<file path="config.mk">
export PLATFORM = ihp-sg13g2
export DESIGN_NAME = dec_param_enable
export DESIGN_NICKNAME = d
export VERILOG_FILES = /design/src/rtl/dec_param_enable.sv
export SDC_FILE = /design/constraint.sdc
export NUM_CORES = 1
export LEC_CHECK = 0
export BUFFER_PORTS_ARGS = -buffer_cell sg13g2_buf_4
export CORE_MARGIN = 20
export CORE_UTILIZATION = 45
export DETAILED_ROUTE_END_ITERATION = 8
export PLACE_DENSITY = 0.7
export SYNTH_ARGS = -nofsm -noshare
export SYNTH_HDL_FRONTEND = slang
export SYNTH_SLANG_ARGS = --single-unit
</file>
<file path="constraint.sdc">
create_clock -name clk -period 2.91 [get_ports clk]
set_input_delay 0.1455 -clock clk [delete_from_list [all_inputs] [get_ports clk]]
set_output_delay 0.1455 -clock clk [all_outputs]
set_load 0.02 [all_outputs]
</file>
<file path="src/rtl/dec_param_enable.sv">
// dec_param_enable: parameterised N-to-2**N one-hot decoder with enable.
// The combinational decode d follows in/enable at all times (including
// during reset). A registered stage captures the decode one cycle later,
// together with a valid flag, the last enabled select index and a
// saturating count of enabled cycles.
//
// Qualifier semantics: valid_q is a registered copy of enable. When
// valid_q=1, d_q is the one-hot decode of sel_q; when valid_q=0, d_q is
// zero and sel_q holds the index of the most recent enabled cycle. There
// is no back-pressure: every edge with rst_n=1 produces a new sample.
module dec_param_enable #(
  parameter  int N = 2,
  localparam int W = 2**N
) (
  input  logic         clk,
  input  logic         rst_n,
  input  logic [N-1:0] in,
  input  logic         enable,
  output logic [W-1:0] d,
  output logic [W-1:0] d_q,
  output logic         valid_q,
  output logic [N-1:0] sel_q,
  output logic [15:0]  hit_cnt
);

  localparam logic [15:0] CNT_MAX = 16'hFFFF;

  logic [W-1:0] w_d;
  logic         w_cnt_sat;
  logic [15:0]  w_cnt_next;

  logic [W-1:0] r_d_q;
  logic         r_valid_q;
  logic [N-1:0] r_sel_q;
  logic [15:0]  r_hit_cnt;

  // One-hot decode of the select index, forced to zero when disabled.
  always_comb begin
    w_d = '0;
    if (enable) begin
      w_d[in] = 1'b1;
    end
  end

  // Saturating next-count: stick at all-ones instead of wrapping.
  always_comb begin
    w_cnt_sat  = (r_hit_cnt == CNT_MAX);
    w_cnt_next = w_cnt_sat ? r_hit_cnt : (r_hit_cnt + 16'd1);
  end

  // Registered decode stage and valid flag; reset wins over any update.
  always_ff @(posedge clk) begin
    if (!rst_n) begin
      r_d_q     <= '0;
      r_valid_q <= 1'b0;
    end else begin
      r_d_q     <= w_d;
      r_valid_q <= enable;
    end
  end

  // Last select index seen while enabled; holds while disabled.
  always_ff @(posedge clk) begin
    if (!rst_n) begin
      r_sel_q <= '0;
    end else if (enable) begin
      r_sel_q <= in;
    end
  end

  // Count of enabled cycles, saturating at 16'hFFFF.
  always_ff @(posedge clk) begin
    if (!rst_n) begin
      r_hit_cnt <= '0;
    end else if (enable) begin
      r_hit_cnt <= w_cnt_next;
    end
  end

  assign d       = w_d;
  assign d_q     = r_d_q;
  assign valid_q = r_valid_q;
  assign sel_q   = r_sel_q;
  assign hit_cnt = r_hit_cnt;

endmodule

</file>
; ---- Word level (Yosys, flattened, before mapping)
; Index checks and enable logic that the tools add are counted.
[word_totals]
input_bits = 5
regBits = 23
wordCells = 14
out_inout_bits = 27
[op_classes]
bitwise_logic = 1
magnitude_cmp = 2
eq_ne = 1
n_mux = 3
n_reduce_logical = 2
addsub = 1
[op_table]
columns = op, count
row1 = $add 16x1->16 const B, 1
row2 = $eq 16x16->1 const B, 1
row3 = $mux 4, 1
row4 = $lt 2x3->1 const B, 1
row5 = $demux 1 s2, 1
row6 = $ge 2x1->1 const B, 1
row7 = $reduce_and 2->1, 1
row8 = $logic_and 1x1->1, 1
row9 = $mux 1, 1
row10 = $not 1->1, 1

; ---- Depth between registers and ports, before layout
; Gate-level depths: netlist (run 1).
[depth]
ltp_word = 5
ltp_mapped = 6
depth_no_buf = 4

; ---- Worst setup path before layout (run 1)
; Ideal clock, no wire load.
[synth_timing]
kind = reg-to-reg
startpoint = register r_hit_cnt[7], in the netlist hit_cnt[7]
endpoint = register r_hit_cnt[0], in the netlist hit_cnt[0]
slack_ns = 1.671
arrival_time_ns = 1.112
path_buffers = 1
period_less_slack_ns = 1.239
path_stages_with_launch = 6
path_cell_list = dfrbpq_1 -> nand4_1 -> nor4_2 -> buf_8 -> nand4_1 -> a21oi_1
[synth_between]
elab_chain_len = 3
[synth_rtl]
columns = element, line_no
row1 = "start, declared", 35  ; logic [15:0] r_hit_cnt;
row2 = "start signal, assigned", 76  ; r_hit_cnt <= w_cnt_next;
row3 = $eq 16x16->1, 47  ; w_cnt_sat = (r_hit_cnt == CNT_MAX);
row4 = $not 1->1 (no source line), --
row5 = $reduce_and 2->1 (no source line), --
; No other way between the ends.
; A chain may end at the register's enable or synchronous reset.

; ---- Final worst setup path (run 1)
; Ends and elaborated chain as after synthesis.

==> out/metrics.yaml, run 1 <==
outcome: "complete, no violations"
pre_cts_ws_ns: 1.45
synth_top_area_share_pct: 54.4
ys_ff_latch: 23
synthCells: 123
n_tap_cell: 0
rr_worst_depth: 5
cts_tree: "built"
cts.clk_slew.worst_paths_ns: 0.07
wl_metal4_um: 84
powerDensity_mw_per_mm2: 209
core.rowCount: 17
vias: 1002
area_growth_pct: 31.3
die_y_um: 108
critPathKind: "flop to flop"
grt_max_degree: 9
maxSlewViolCount: 0
drtIter0Drc: 33
synth_ff_type: "dfrbpq_1"
wl_metal2_um: 2310
hold_path_depth: 3
cts_max_level: 2
hpwl_um: 3190
start_util_pct: 47.6
grt_pass1_wl_um: 6450
cts_setup_buffers: 0
gp_congestion: 0.492
critPathMaxFanout: 8
grt_usage_pct: 5.27
drv_cap: 0
nets: 189
core_mm2: 0.00435
synth_top_area_cell: "dfrbpq_1"
fin_ws_ns: 1.41
synth_area_mm2: 0.00207
rsz0062_at_grt: "false"
routedWlPerCell_um: 21.9
synth_common_cells: "dfrbpq_1, nor2_1, a21oi_1, and2_1, nand2_1"
seq_area_frac_synth_pct: 54.4
synth_area_leaders: "dfrbpq_1, nor2_1, a21oi_1"
wl_metal3_um: 1600
holdWs_ns: 0.118
end_kind: "flop"
post-route-util_pct: 62.6
viasPerCell: 5.48
worst_pin_slew_ns: 0.311
drive_gt1_share_pct: 21.3
cts_buffers: 5
synth.most_common_cell: "dfrbpq_1"
finalCriticalPeriod_ns: 1.50
max_slew_margin_pct: 87.6
die_x_um: 108
first_global_vias: 1036
cp-start-kind: "flop"
drc: 0
fin_skew_ns: 0.00661
cts_hold_buf: 0
clock_sinks: 23
max_freq_mhz: 669
hold_violations: 0
arrival_ns: 1.57
grt_overflow: 0
syn_area_per_cell_um2: 16.8
clockRootBuffer: "buf_2"
drv_fanout: 0
hold_path.class: "input port to flop"
ys_types: 23
cts_buffer_depth: 2
peakVddDrop_v: 0.00140
cts_resized: 0
ant_nets: 0
setup_viol: 0
worstSkewPairLatency_ns: 0.20
cp_data_required_time_ns: 2.99
power_leakage_uw: 0.115
post-route-period-util_pct: 51.4
die_area_mm2: 0.0116
ios: 32
wirelength_um: 4000
diodes: 0
synth_warnings: 1
dr.pass1.iters: 4
antenna_found_initial: 0
fin_setup_tns_ns: 0
top_layer: "Metal4"
io_buffers: 31
## final timing paths
| check | slack, ns | start | to |
|---|---|---|---|
| min | 0.12 | in[0] | d_q[1] |
| max reg2reg | 1.41 | hit_cnt[7] | hit_cnt[0] |
| min reg2reg | 0.32 | sel_q[1] | sel_q[1] |
| max | 1.41 | hit_cnt[7] | hit_cnt[0] |
## worst max-delay path, stage by stage (launching register included)
cell and delay (ns):
dfrbpq_1 0.25, nand4_1 0.28, nor4_2 0.25, buf_1 0.21
nand4_1 0.26, a21oi_1 0.12
## cell type report
cell class              instances  area (um^2)
fillers                       234         1630
flip-flops and latches         23         1130
multi-input cells              88          851
repair buffers                 37          494
tie cells                      23          167
clock buffers                   5         45.4
inverters                       6         32.7
clock inverters                 1         5.44
## stage by stage
step	cell area (um^2)	std cells	total power, uW
2_1_floorplan	2230	145	458
3_3_place_gp	2670	177	475
3_5_place_dp	2670	177	476
4_1_cts	2720	183	572
5_1_grt	2720	183	585
6_report	2720	183	568
## report_power, final
part	internal, uW	switching [uW]	total, uW
logic	14.4	19.5	33.9
clock network	35.4	65.7	101
registers	430	3.00	433
## cell families (layout without fill, tap and decap cells)
group | after synthesis | in the layout | synth area share, %
AND/OR/NAND/NOR | 65 | 65 | 28.3
flip-flops | 23 | 23 | 54.4
AO/OA/AOI/OAI | 16 | 16 | 7.01
buffers and inverters | 11 | 49 | 4.20
multiplexers | 5 | 5 | 4.38
XOR/XNOR | 2 | 2 | 1.40
other | 1 | 23 | 0.350
## metal layers
metal,vias up,GRT usage (%)
Metal1,528,-
Metal2,452,14.3
Metal3,22,7.58
Metal4,0,0
Metal5,-,0
## flip-flops by register name, indices dropped and copies added, names as in the netlist
signal and count:
sel_q 2, valid_q 1, d_q 4, hit_cnt 16
## layout by cell type (no fill, tap or decap)
master / netlist / routed
a21oi_1: 10 / 10
and2_1: 10 / 10
and3_1: 4 / 4
buf_1: 3 / 6
buf_2: 1 / 5
buf_4: 0 / 31
dfrbpq_1: 23 / 23
inv_1: 6 / 7
mux2_1: 5 / 5
nand2_1: 9 / 9
nand2b_1: 3 / 3
nand3_1: 3 / 3
nand4_1: 4 / 4
nor2_1: 19 / 19
nor2b_1: 2 / 2
nor3_1: 5 / 5
nor4_1: 3 / 3
nor4_2: 1 / 1
o21ai_1: 6 / 6
or2_2: 1 / 1
or3_2: 1 / 1
tiehi: 1 / 23
xnor2_1: 2 / 2
Power figures use the tool's default switching activity.
==> inputs of run 2 (changes only) <==
Settings changed: PLACE_DENSITY 0.7 to 0.73.
Clock period 2.91 ns to 1.3 ns, I/O delays scaled along.
==> run 2 against run 1 <==
  * Sequential power up 120%
  * Clock skew increased by 0.0022 ns
  * Non-clock buffer count up 4
  * Die area is the same
  * Utilization up 1.0 points
  * Critical path depth unchanged
  * Combinational power increased by 140%
  * Largest cell class unchanged
  * Critical endpoint is now hit_cnt[8]
  * Worst setup slack worse by 1.3 ns
  * Wire length down 5.2%
  * Total power is 120% higher
==> out/metrics.yaml, run 2 (synthesis results as in run 1) <==
fin_ws_ns: 0.111  # -1.30 ns
wl_metal4_um: 39  # -54%
cts_resized: 0  # unchanged
grt_overflow: 0  # unchanged
cts.clk_slew.worst_paths_ns: 0.07  # about the same
fill_cells: 236  # +0.85%
max_slew_margin_pct: 88.4  # +0.77 points
die_y_um: 108  # unchanged
cts_max_level: 2  # unchanged
ios: 32  # unchanged
area_growth_pct: 33.5
fin_skew_ns: 0.00883  # +0.00223 ns
cts_hold_buf: 0  # unchanged
start_util_pct: 47.6  # unchanged
powerDensity_mw_per_mm2: 459  # +120%
cts_setup_buffers: 0  # unchanged
wl_metal3_um: 1660  # +3.5%
cp-start-kind: "flop"
drv_fanout: 0  # unchanged
first_global_vias: 1008  # -2.7%
worstSkewPairLatency_ns: 0.20  # about the same
maxSlewViolCount: 0  # unchanged
outcome: "complete, no violations"
peakVddDrop_v: 0.00318  # +130%
grt_max_degree: 9  # unchanged
largest_reg_flops: 16  # unchanged
grt_usage_pct: 5.02  # -0.24 points
multi_input_area_um2: 851  # unchanged
antenna_found_initial: 0  # unchanged
die_x_um: 108  # unchanged
fin_setup_tns_ns: 0  # unchanged
hpwl_um: 3130  # -2.0%
drv_cap: 0  # unchanged
top_layer: "Metal4"
mostFrequentLayoutCells: "buf_4, dfrbpq_1, tiehi"
vias: 988  # -1.4%
dr.pass1.iters: 4  # unchanged
post-route-util_pct: 63.6  # +1.0 points
wirelength_um: 3790  # -5.2%
hold_violations: 0  # unchanged
hold_path.class: "input port to flop"
seq_area_mm2: 0.00113  # unchanged
post-route-period-util_pct: 91.4  # +40 points
nets: 193  # +2.1%
viasPerCell: 5.28  # -3.5%
cp_data_required_time_ns: 1.38  # -1.61 ns
power_leakage_uw: 0.113  # -1.8%
core.rowCount: 17  # unchanged
end_kind: "flop"
pre_cts_ws_ns: 0.132  # -1.32 ns
core_mm2: 0.00435  # unchanged
cts_buffer_depth: 2  # unchanged
clockRootBuffer: "buf_2"
routedWlPerCell_um: 20.3  # -7.2%
arrival_ns: 1.27  # -0.30 ns
drtIter0Drc: 39  # +18%
critPathMaxFanout: 6  # -2
holdWs_ns: 0.0479  # -0.0703 ns
grt_pass1_wl_um: 6190  # -4.0%
worst_pin_slew_ns: 0.292  # -0.0194 ns
max_freq_mhz: 841  # +26%
rsz0062_at_grt: "false"
cts_tree: "built"
diodes: 0  # unchanged
die_area_mm2: 0.0116  # unchanged
drc: 0  # unchanged
io_buffers: 31  # unchanged
n_tap_cell: 0  # unchanged
wl_metal2_um: 2090  # -9.5%
drive_gt1_share_pct: 21.4  # +0.079 points
critPathKind: "flop to flop"
finalCriticalPeriod_ns: 1.19  # -0.307 ns
clock_sinks: 23  # unchanged
setup_viol: 0  # unchanged
gp_congestion: 0.508  # +3.3%
final_common_cell: "buf_4"
cts_buffers: 5  # unchanged
ant_nets: 0  # unchanged
-- run 2: cell types whose count changed in the layout (fill, tap and decap cells not counted) --
cell,before,now
buf_1,6,9
buf_8,0,1
-- run 2: path summary, 6_finish.rpt --
check              from          to  slack [ns]  depth (start not counted)
max reg2reg  hit_cnt[3]  hit_cnt[8]        0.11                          5
min reg2reg    sel_q[1]    sel_q[1]        0.33                          2
max          hit_cnt[3]  hit_cnt[8]        0.11                          5
min               rst_n  hit_cnt[4]        0.05                          3
-- run 2: final cells by class --
cell class	count	area share [%]
multi-input combinational	88	30.8
clock buffer	5	1.64
timing repair buffer	41	19.5
inverter	6	1.18
tie	23	6.03
sequential	23	40.7
clock inverter	1	0.197
-- run 2: worst max-delay path: stages, from the launching register on --
cell and delay (ns):
dfrbpq_1 0.24, and3_1 0.18, nand3_1 0.16, buf_1 0.16
nor3_1 0.14, mux2_1 0.19
-- run 2: per-layer routing --
| layer | GRT usage (%) | up-vias |
|---|---|---|
| Metal1 | - | 536 |
| Metal2 | 12.6 | 439 |
| Metal3 | 8.06 | 13 |
| Metal4 | 0 | 0 |
| Metal5 | 0 | - |
-- run 2: where the power goes --
part | internal [uW] | total (uW) | switching (uW)
clock | 79.2 | 221 | 142
combinational | 33.2 | 81.1 | 47.9
sequential | 964 | 967 | 3.55
total | 1080 | 1270 | 193
-- run 2: metrics by stage --
step	std cells	cell area, um^2	power, uW
floorplan	145	2230	1030
global placement	181	2720	1060
detailed placement	181	2720	1070
CTS	187	2770	1280
global route	187	2770	1310
finish	187	2770	1270
==> inputs of run 3 (changes only) <==
Settings changed: PLACE_DENSITY 0.73 to 0.7.
Clock period 1.3 ns to 1.25 ns, I/O delays scaled along.
==> run 3 against run 2 <==
  * First-iteration DRC count increased by 7.7%
  * Utilization increased by 1.8 points
  * Fmax increased by 1.6%
  * Via count increased by 0.30%
  * Wire length increased by 3.6%
  * Clock skew decreased by 0.0033 ns
  * Non-clock buffer count increased by 11
  * Critical path depth unchanged
  * Total power increased by 4.0%
==> out/metrics.yaml, run 3 (synthesis results as in run 1) <==
maxSlewViolCount: 0  # unchanged
wl_metal4_um: 46  # +18%
max_slew_margin_pct: 91.6  # +3.3 points
first_global_vias: 1022  # +1.4%
nets: 204  # +5.7%
routedWlPerCell_um: 19.8  # -2.1%
min_from: "in[0]"
gp_congestion: 0.490  # -3.5%
critPathMaxFanout: 4  # -2
drtIter0Drc: 42  # +7.7%
core.rowCount: 17  # unchanged
pre_cts_ws_ns: 0.0857  # -0.0460 ns
drive_gt1_share_pct: 20.7  # -0.68 points
top_layer: "Metal4"
worstSkewPairLatency_ns: 0.19  # about the same
clockRootBuffer: "buf_2"
stdcell_area_mm2: 0.00284  # +2.8%
seq_area_mm2: 0.00113  # unchanged
largest_reg_flops: 16  # unchanged
peakVddDrop_v: 0.00293  # -8.0%
hold_violations: 0  # unchanged
cts_buffers: 5  # unchanged
multi_input_area_um2: 862  # +1.3%
cts_buffer_depth: 2  # unchanged
wl_metal3_um: 1620  # -2.6%
end_kind: "flop"
dr.pass1.iters: 3  # -1
cp_data_required_time_ns: 1.34  # -0.04 ns
fill_cells: 226  # -4.2%
finalCriticalPeriod_ns: 1.17  # -0.0182 ns
vias: 991  # +0.30%
core_mm2: 0.00435  # unchanged
setup_viol: 0  # unchanged
grt_max_degree: 9  # unchanged
drv_cap: 0  # unchanged
fin_ws_ns: 0.0797  # -0.0318 ns
power_leakage_uw: 0.110  # -2.5%
drc: 0  # unchanged
ios: 32  # unchanged
drv_fanout: 0  # unchanged
p_switching_uw: 200  # +3.3%
rsz0062_at_grt: "false"
placed_cell_area_mm2: 0.00276  # +1.6%
viasPerCell: 5.01  # -5.3%
post-route-period-util_pct: 93.6  # +2.2 points
worst_pin_slew_ns: 0.210  # -0.0815 ns
arrival_ns: 1.26  # about the same
wl_metal2_um: 2270  # +8.3%
pwr-share-clk_pct: 17.3  # about the same
powerDensity_mw_per_mm2: 464  # +1.2%
internal_power_uw: 1120  # +4.1%
critPathKind: "flop to flop"
start_util_pct: 47.6  # unchanged
grt_overflow: 0  # unchanged
comb_power_share_pct: 6.5  # about the same
wirelength_um: 3930  # +3.6%
mostFrequentLayoutCells: "buf_4, dfrbpq_1, tiehi"
switching_share_pct: 15.1  # -0.10 points
grt_usage_pct: 5.06  # +0.037 points
cts.clk_slew.worst_paths_ns: 0.07  # about the same
grt_pass1_wl_um: 6220  # +0.45%
total_power_uw: 1320  # +4.0%
final_common_cell: "buf_4"
n_tap_cell: 0  # unchanged
outcome: "complete, no violations"
diodes: 0  # unchanged
fin_skew_ns: 0.00557  # -0.00327 ns
cts_max_level: 2  # unchanged
max_freq_mhz: 854  # +1.6%
hold_path.class: "input port to flop"
reg2reg_from: "hit_cnt[4]"
area_growth_pct: 37.2
cts_tree: "built"
clock_sinks: 23  # unchanged
die_y_um: 108  # unchanged
die_x_um: 108  # unchanged
hpwl_um: 3220  # +3.0%
seqPwrFrac_pct: 76.2  # about the same
antenna_found_initial: 0  # unchanged
crit_path_start: "hit_cnt[4]"
cp-start-kind: "flop"
io_buffers: 31  # unchanged
fin_setup_tns_ns: 0  # unchanged
ant_nets: 0  # unchanged
die_area_mm2: 0.0116  # unchanged
-- run 3: worst paths after layout --
path | endpoint | cells after the start | slack [ns]
max reg2reg | hit_cnt[12] | 5 | 0.08
min reg2reg | sel_q[1] | 2 | 0.31
max | hit_cnt[12] | 5 | 0.08
min | d_q[1] | 3 | 0.04
-- run 3: area by class of cell --
class / instances / area share [%]
tie: 23 / 5.87
sequential: 23 / 39.6
clock buffer: 5 / 1.60
timing repair buffer: 52 / 21.3
clock inverter: 1 / 0.191
multi-input combinational: 88 / 30.3
inverter: 6 / 1.15
-- run 3: per-layer routing --
layer   up-vias  track usage, %
Metal1      560               -
Metal2      424            13.1
Metal3        7            7.80
Metal4        0               0
Metal5        -               0
-- run 3: per-stage QoR --
| step | cells | utilization (%) | hold WS (ns) |
|---|---|---|---|
| floorplan | 145 | - | 0.157 |
| global placement | 189 | 63.5 | 0.243 |
| detailed placement | 189 | 63.5 | 0.244 |
| CTS | 195 | 64.6 | 0.0293 |
| global route | 198 | 65.4 | 0.0173 |
| finish | 198 | 65.4 | 0.0449 |
-- run 3: worst max-delay path, cell delays in order, from the launching register on --
cell and delay, ns:
dfrbpq_1 0.23, and3_1 0.18, nand3_1 0.14, buf_1 0.11, nor4_1 0.20, mux2_1 0.20
-- run 3: power by group through the flow --
stage / Clock, uW / Sequential (uW) / Combinational (uW)
3_3_place_gp: 0 / 1020 / 84.0
2_1_floorplan: 0 / 1030 / 33.5
6_report: 229 / 1010 / 85.7
5_1_grt: 273 / 1000 / 95.0
3_5_place_dp: 0 / 1020 / 85.5
4_1_cts: 243 / 1000 / 85.8
-- run 3: what timing repair did --
item | CTS | global route
hold buffers | 0 | 0
resized for setup | 0 | 1
endpoints found under the hold margin | 0 | 0
setup endpoints to repair | 0 | 3
setup buffers | 0 | 3
